**src/rtl/pa_pipe_core.sv**
```systemverilog
// pa_pipe_core: three-stage register-operand datapath (ID -> OP -> EX/WB).
// An instruction is accepted into ID, reads its operands there, the ALU
// works combinationally from OP, and EX drives the writeback monitor and
// writes the register file on the following edge.
// Compile-time option: define PA_FORWARD_EN to resolve read-after-write
// hazards by forwarding (never stalls). Default build stalls ID until the
// producer has written the register file.
//
// Handshake: an instruction transfers on a rising edge where
// in_valid && in_ready. in_ready never depends on in_valid; a source holding
// in_valid high with in_ready low must keep in_instr stable until accepted.
module pa_pipe_core #(
  parameter int DATA_W = 32,
  parameter int ADDR_W = 5,
  localparam int INSTR_W = 3 + 3 * ADDR_W
) (
  input  logic               clk,
  input  logic               rst_n,
  input  logic               in_valid,
  input  logic [INSTR_W-1:0] in_instr,
  output logic               in_ready,
  input  logic               flush,
  output logic               wb_valid,
  output logic [ADDR_W-1:0]  wb_addr,
  output logic [DATA_W-1:0]  wb_data,
  input  logic [ADDR_W-1:0]  dbg_addr,
  output logic [DATA_W-1:0]  dbg_data
);

  localparam int NREG = 1 << ADDR_W;

  localparam logic [2:0] OP_ADD = 3'd0;
  localparam logic [2:0] OP_SUB = 3'd1;
  localparam logic [2:0] OP_AND = 3'd2;
  localparam logic [2:0] OP_OR  = 3'd3;
  localparam logic [2:0] OP_XOR = 3'd4;
  localparam logic [2:0] OP_LDI = 3'd5;

  // ID stage
  logic               id_valid;
  logic [INSTR_W-1:0] id_instr;
  logic [2:0]         id_op;
  logic [ADDR_W-1:0]  id_rd, id_rs, id_rt;
  logic [DATA_W-1:0]  id_imm, rf_a, rf_b, src_a, src_b, id_a;
  logic               stall, accept;

  // OP stage
  logic               op_valid;
  logic [2:0]         op_op;
  logic [ADDR_W-1:0]  op_rd;
  logic [DATA_W-1:0]  op_a, op_b, alu_res;
  logic               op_writes;

  // EX stage
  logic               ex_valid;
  logic [ADDR_W-1:0]  ex_rd;
  logic [DATA_W-1:0]  ex_res;

  logic [DATA_W-1:0]  rf [NREG];

  assign id_op  = id_instr[INSTR_W-1 -: 3];
  assign id_rd  = id_instr[3*ADDR_W-1 -: ADDR_W];
  assign id_rs  = id_instr[2*ADDR_W-1 -: ADDR_W];
  assign id_rt  = id_instr[ADDR_W-1:0];
  assign id_imm = DATA_W'({id_rs, id_rt});

  // r0 is hardwired to zero on every read path.
  assign rf_a     = (id_rs == '0) ? '0 : rf[id_rs];
  assign rf_b     = (id_rt == '0) ? '0 : rf[id_rt];
  assign dbg_data = (dbg_addr == '0) ? '0 : rf[dbg_addr];

  // NOPs (110, 111) travel through OP but never become writers.
  assign op_writes = op_valid && (op_op <= OP_LDI);

`ifdef PA_FORWARD_EN
  // Operand bypass: the OP ALU output is the youngest value, so it wins over EX.
  always_comb begin
    src_a = rf_a;
    src_b = rf_b;
    if (ex_valid && ex_rd != '0 && ex_rd == id_rs) src_a = ex_res;
    if (ex_valid && ex_rd != '0 && ex_rd == id_rt) src_b = ex_res;
    if (op_writes && op_rd != '0 && op_rd == id_rs) src_a = alu_res;
    if (op_writes && op_rd != '0 && op_rd == id_rt) src_b = alu_res;
    stall = 1'b0;
  end
`else
  // Hazard detect: hold a register-reading ID instruction while any younger-
  // than-file writer to one of its sources is still in OP or EX.
  always_comb begin
    logic reads, hit_op, hit_ex;
    src_a  = rf_a;
    src_b  = rf_b;
    reads  = (id_op <= OP_XOR);
    hit_op = op_writes && op_rd != '0 && (op_rd == id_rs || op_rd == id_rt);
    hit_ex = ex_valid && ex_rd != '0 && (ex_rd == id_rs || ex_rd == id_rt);
    stall  = id_valid && reads && (hit_op || hit_ex);
  end
`endif

  // LDI carries its operand in the rs/rt fields instead of reading registers.
  assign id_a = (id_op == OP_LDI) ? id_imm : src_a;

  assign in_ready = rst_n && !flush && (!id_valid || !stall);
  assign accept   = in_valid && in_ready;

  // ALU, combinational from OP; arithmetic wraps modulo 2**DATA_W.
  always_comb begin
    alu_res = '0;
    case (op_op)
      OP_ADD:  alu_res = op_a + op_b;
      OP_SUB:  alu_res = op_a - op_b;
      OP_AND:  alu_res = op_a & op_b;
      OP_OR:   alu_res = op_a | op_b;
      OP_XOR:  alu_res = op_a ^ op_b;
      OP_LDI:  alu_res = op_a;
      default: alu_res = '0;
    endcase
  end

  // ID register: load on accept, hold on stall, empty otherwise; flush clears.
  always_ff @(posedge clk or negedge rst_n) begin
    if (!rst_n) begin
      id_valid <= 1'b0;
      id_instr <= '0;
    end else if (flush) begin
      id_valid <= 1'b0;
    end else if (accept) begin
      id_valid <= 1'b1;
      id_instr <= in_instr;
    end else if (!stall) begin
      id_valid <= 1'b0;
    end
  end

  // OP register: takes ID unless stalled (bubble) or flushed.
  always_ff @(posedge clk or negedge rst_n) begin
    if (!rst_n) begin
      op_valid <= 1'b0;
      op_op    <= '0;
      op_rd    <= '0;
      op_a     <= '0;
      op_b     <= '0;
    end else begin
      op_valid <= id_valid && !stall && !flush;
      op_op    <= id_op;
      op_rd    <= id_rd;
      op_a     <= id_a;
      op_b     <= src_b;
    end
  end

  // EX register: the OP instruction always advances, even across a flush.
  always_ff @(posedge clk or negedge rst_n) begin
    if (!rst_n) begin
      ex_valid <= 1'b0;
      ex_rd    <= '0;
      ex_res   <= '0;
    end else begin
      ex_valid <= op_writes;
      ex_rd    <= op_rd;
      ex_res   <= alu_res;
    end
  end

  assign wb_valid = ex_valid;
  assign wb_addr  = ex_rd;
  assign wb_data  = ex_res;

  // Register file write; r0 writes are reported on wb_* but dropped here.
  always_ff @(posedge clk or negedge rst_n) begin
    if (!rst_n) begin
      for (int i = 0; i < NREG; i++) rf[i] <= '0;
    end else if (ex_valid && ex_rd != '0) begin
      rf[ex_rd] <= ex_res;
    end
  end

endmodule

```
**config.mk**
```make
export PLATFORM = ihp-sg13g2
export DESIGN_NAME = pa_pipe_core
export DESIGN_NICKNAME = d
export VERILOG_FILES = /design/src/rtl/pa_pipe_core.sv
export SDC_FILE = /design/constraint.sdc
export NUM_CORES = 2
export LEC_CHECK = 0
export BUFFER_PORTS_ARGS = -buffer_cell sg13g2_buf_2
export CORE_MARGIN = 24
export CORE_UTILIZATION = 40
export DETAILED_ROUTE_END_ITERATION = 8
export GPL_TIMING_DRIVEN = 0
export PLACE_DENSITY_LB_ADDON = 0.3
export SKIP_CTS_REPAIR_TIMING = 1
export SLEW_MARGIN = 20
export SYNTH_ARGS = -nofsm -noshare
export SYNTH_HDL_FRONTEND = slang
export SYNTH_SLANG_ARGS = --single-unit
```
**constraint.sdc**
```tcl
create_clock -name clk -period 5.1 [get_ports clk]
set_clock_uncertainty 0.1 [all_clocks]
set_input_delay 1.02 -clock clk [delete_from_list [all_inputs] [get_ports clk]]
set_output_delay 1.02 -clock clk [all_outputs]
set_load 0.02 [all_outputs]
```
-- Word-level counts from Yosys, hierarchy flattened
Cells that the tools add are included.
- bits in latches: 0
- memories: 0
- flip-flop bits (word level): 1154
- bits of input ports: 27
- bits in read-only memories: 0
- RAM bits: 0
- output and inout bits: 71
- multipliers: 0
- shifts and indexed selects: 0
- bitwise logic cells: 8
- $lt $le $gt $ge: 7
- divide/modulo/power cells: 0
- reductions and logical operators: 27
- add/sub/neg operators: 2
- mux-type cells: 20
- equal/unequal tests: 11
- operators by type and width (kind ; number):
    $bwmux 1024 ; 1
    $bmux 32 s5 ; 3
    $mux 32 ; 11
    $pmux 32 s6 ; 1
    $demux 32 s5 ; 1
    $add 32x32->32 ; 1
    $and 32x32->32 ; 1
    $or 32x32->32 ; 1
    $sub 32x32->32 ; 1
    $xor 32x32->32 ; 1
    $ge 6x6->1 const B ; 4
    $not 5->6 ; 4
    $eq 5x5->1 ; 4
    $logic_not 5->1 ; 3
    $logic_and 1x1->1 ; 13
    $reduce_bool 5->1 ; 2
    $eq 3x3->1 const B ; 3
    $eq 3x2->1 const B ; 2
    $le 3x3->1 const B ; 2
    $lt 6x1->1 const B ; 1
    $logic_or 1x1->1 ; 4
    $eq 3x1->1 const B ; 1
    $logic_not 1->1 ; 3
    $logic_not 3->1 ; 1
    other kinds (4) ; 6

-- Logic depth before layout (Yosys ltp)
- word-level depth: 12
- depth in mapped cells: 29
- mapped depth without buffers: 21

-- Least setup slack after synthesis
Ideal clock, no wire load.
- path type: input -> output
- from: input port dbg_addr[0]
- to: output port dbg_data[10]
- setup slack: 1614 ps
- data required time: 3980 ps
- arrival: 2366 ps
- stages on the path: 6
- path buffers: 3
- cells stage by stage: buf_1 -> buf_1 -> buf_1 -> mux4_1 -> mux4_1 -> mux2_1
- cells in the longest elaborated chain, start to end: 5
- elaborated cells between the ends (all ways): 6
- classes of those cells: mux (4); bitwise (1); reduce/logical (1)
- RTL lines (what ; line ; source):
    start, declared ; 26 ; input logic [ADDR_W-1:0] dbg_addr,
    $not 5->6 (implied by the code) ; 70 ; assign dbg_data = (dbg_addr == '0) ? '0 : rf[dbg_addr];
    $bmux 32 s5 ; 70 ;
    $mux 32 (implied by the code) (2 in a row) ; 70 ;
    $mux 32 (*) ; 70 ;
    end, declared ; 27 ; output logic [DATA_W-1:0] dbg_data
Every way passes the cells marked *; elsewhere a longest branch is shown, timed or not. The select of a mux whose other input is x is not followed.

-- Final worst setup path
- from: register id_instr[7]
- to: register op_a[30]
- cells in the longest elaborated chain, start to end: 6
- elaborated cells between the ends (all ways): 7
- classes of those cells: mux (5); bitwise (1); reduce/logical (1)
- RTL lines (what ; line ; source):
    start, declared ; 41 ; logic [INSTR_W-1:0] id_instr;
    start signal, assigned ; 129 ; id_instr <= in_instr;
    $not 5->6 (implied by the code) ; 68 ; assign rf_a = (id_rs == '0) ? '0 : rf[id_rs];
    $bmux 32 s5 ; 68 ;
    $mux 32 (implied by the code) (2 in a row) ; 68 ;
    $mux 32 (*) ; 68 ;
    $mux 32 (*) ; 101 ; assign id_a = (id_op == OP_LDI) ? id_imm : src_a;
    net id_a[30] ; 44 ; logic [DATA_W-1:0] id_imm, rf_a, rf_b, src_a, src_b, id_a;
    end signal, assigned ; 147 ; op_a <= id_a;
    end, declared ; 51 ; logic [DATA_W-1:0] op_a, op_b, alu_res;
Mark *: on every way through the listed nets, which the timed path passes. The rest lies on a longest branch. The select of a mux whose other input is x is not followed.
A chain may end at the register's enable or synchronous reset.

==> results.tsv <==
stage	metric	value	unit
die	core-area	332600	um2
global_route	grt_pass1_vias	56680	
placement	dp.final_hpwl	386.1	mm
cts	numCtsBuffers	190	
die	core.rowCount	152	
sta	relSlewSlack	59.28	%
cts	clkLatencyLatePin	0.45	ns
worst_setup_path	startpoint_type	register	
worst_hold_path	whs_endpoint	op_rd[4]$_DFF_PN0_	
power	swShare	25.92	%
placement	detailed_place.area	140100	um2
die	tap_cells	0	
worst_hold_path	min-delay-start	id_instr[14]$_DFFE_PN0P_	
global_route	grt-ovfl-total	0	
worst_setup_path	cp-startpoint	id_instr[7]$_DFFE_PN0P_	
synth	synth.distinct_cells	40	
finish	fin_nets	7259	
synth	ys_seq_elements	1122	
finish	final_common_cell	buf_1	
outcome	violations	fanout limit	
sta	post-route-period-util	98.53	%
power	powerDensity	199.5	nW/um2
synth	ys.flop_type	dfrbpq_1	
synth	synth_cells	6252	
cts	clkTransAtPathRegs	0.03	ns
synth	synthesis.nets	6279	
cts	clk_path_buf_depth	4	
synth	ys_warn_count	1	
worst_setup_path	reg2reg_depth	12	
placement	gp_congestion	0.5463	
sta	report.final.slew_viol_count	0	
sta	setup_viol	0	
global_route	antenna_found_initial	10	
power	seq_power_share	42.4	%
sta	drv_fanout	1	
placement	portBuffers	92	
detailed_routing	viasPerCell	8.265	
die	start_util	40.34	%
sta	max_freq	199.0	MHz
sta	rsz0062_at_grt	no	
power	p_total	29.81	mW
detailed_routing	dr_total_vias	60060	
outcome	outcome	complete, but fails checks	
worst_setup_path	crit_fanout	8	
flow_run	cap_violations	0	
die	die_y	627.2	um
detailed_routing	drc_errors	0	
worst_setup_path	critPathRequiredTime	5.20	ns
power	p_leak	12430	nW
cts	clock_tree.root_cell	buf_16	
synth	netlist_area	134200	um2
power	p_sw	7.727	mW
die	die_w	627.2	um
power	internal_power	22.07	mW
finish	drive_above_1_share	5.467	%
finish	area_growth	11.38	%
finish	final_cell_mix	buf_1, mux2_1, dfrbpq_1, mux4_1, buf_16	
detailed_routing	detail_route.wl_per_cell	66.71	um
detailed_routing	antenna_left	0	
global_route	grt_max_degree	17	
cts	cts_tree	done	
detailed_routing	wl	484.8	mm
worst_setup_path	r2r_slack	0.07	ns
detailed_routing	drtIter0Drc	6244	
power	ir_drop	6.293	mV
synth	syn_avg_cell_area	21.46	um2
synth	ys_seq_area_share	40.97	%
worst_hold_path	hold_path.class	reg -> reg	
power	comb_power_share	27.8	%
worst_hold_path	hold_path_depth	0	
sta	final-hold-violation-count	0	
detailed_routing	drt_pass1_iterations	5	
die	pin_count	98	
worst_setup_path	cp-end-kind	register	
sta	setup_ws	0.07493	ns
global_route	grt_pass1_wl	626.7	mm
die	die-area	393400	um2
sta	worstMarginPinSlew	1.021	ns
cts	htreeDepth	5	
finish	final_cell_area	149500	um2
worst_setup_path	r2r-start	id_instr[7]$_DFFE_PN0P_	
sta	setup_tns	0	ns
sta	fin_crit	5.025	ns
cts	cts_num_sinks	1122	
power	power_frac_clock	29.8	%
worst_setup_path	path_class	reg -> reg	
placement	dp_slack	0.1007	ns
worst_setup_path	arrival	5.12	ns
global_route	track_usage	15.23	%
worst_setup_path	timing.rr.end	op_a[30]$_DFF_PN0_	
through the flow:
| stage | hold slack (ns) | std cells | utilization (%) |
|---|---|---|---|
| 2_1_floorplan | 0.09107 | 6252 | - |
| 3_3_place_gp | 0.1004 | 6344 | 40.59 |
| 3_5_place_dp | 0.1023 | 7040 | 42.11 |
| 4_1_cts | 0.1090 | 7244 | 44.89 |
| 5_1_grt | 0.1131 | 7246 | 44.90 |
| 6_report | 0.1113 | 7267 | 44.93 |
power by group through the flow:
| stage | logic [mW] | registers [mW] | clock network [mW] |
|---|---|---|---|
| detailed placement | 8.03 | 12.8 | 0 |
| global route | 8.51 | 12.7 | 9.11 |
| global placement | 7.59 | 13.3 | 0 |
| floorplan | 5.17 | 12.7 | 0 |
| finish | 8.28 | 12.6 | 8.89 |
| CTS | 8.05 | 12.7 | 8.78 |
synth_stat cells (30+ instances only):
cell      instances  area [um2]
buf_2            38       344.7
mux2_1         1177       21360
a22oi_1         135        1465
inv_1           125       680.4
nand3_1          49       444.5
a21oi_1         178        1615
nor2b_1         107       970.7
nor3_1           30       272.2
dfrbpq_1       1122       54970
nand2_1         120       870.9
nor2_1          160        1161
xnor2_1          81        1176
xor2_1           31       450.0
mux4_1          833       31740
o21ai_1         201        1823
buf_1          1633       11850
cell families after synthesis:
kind of cell	count (synthesis)	synth area share, %
simple gates	604	3.945
mux	2010	39.57
xor+xnor	112	1.212
buf+inv	1832	10.06
flops	1122	40.97
compound gates	572	4.242
per-layer routing:
layer   wire length [um]  vias up  GRT usage, %
Metal1                 -    25750             -
Metal2            197200    29560         31.62
Metal3            220500     4211         25.32
Metal4             52610      535         3.225
Metal5             14450        -         1.404
area by class of cell:
cell class / instances / area, um2
fill: 18690 / 183200
antenna: 23 / 125.2
timing repair buffer: 788 / 5888
inverter: 126 / 687.7
multi-input combinational: 3298 / 65710
sequential: 1122 / 54970
buffer: 1706 / 12820
clock buffer: 204 / 9253
sequential cells by signal, indices dropped and copies added, names as in the netlist, 3 cells and up:
name	flops
op_rd	5
op_a	32
op_b	32
id_instr	18
wb_data	32
op_op	3
rf	992
wb_addr	5
worst max-delay path, stage by stage (launching register included):
cell	delay (ns)
dfrbpq_1	0.18
buf_1	0.23
buf_1	0.22
buf_1	0.57
buf_1	0.30
buf_1	0.63
buf_1	0.38
buf_1	0.51
buf_1	0.40
buf_1	0.47
a21oi_1	0.16
mux4_1	0.29
nor2_1	0.33
worst max-delay path by stage:
stage / endpoint / slack [ns] / cells after the start
global placement: wb_data[21]$_DFF_PN0_ / -10.99 / 1
CTS: wb_data[24]$_DFF_PN0_ / 0.08 / 26
floorplan: dbg_data[10] / 1.61 / 6
finish: op_a[30]$_DFF_PN0_ / 0.07 / 12
global route: wb_data[24]$_DFF_PN0_ / 0.03 / 27
detailed placement: wb_data[24]$_DFF_PN0_ / 0.10 / 26
Power figures use the tool's default switching activity.
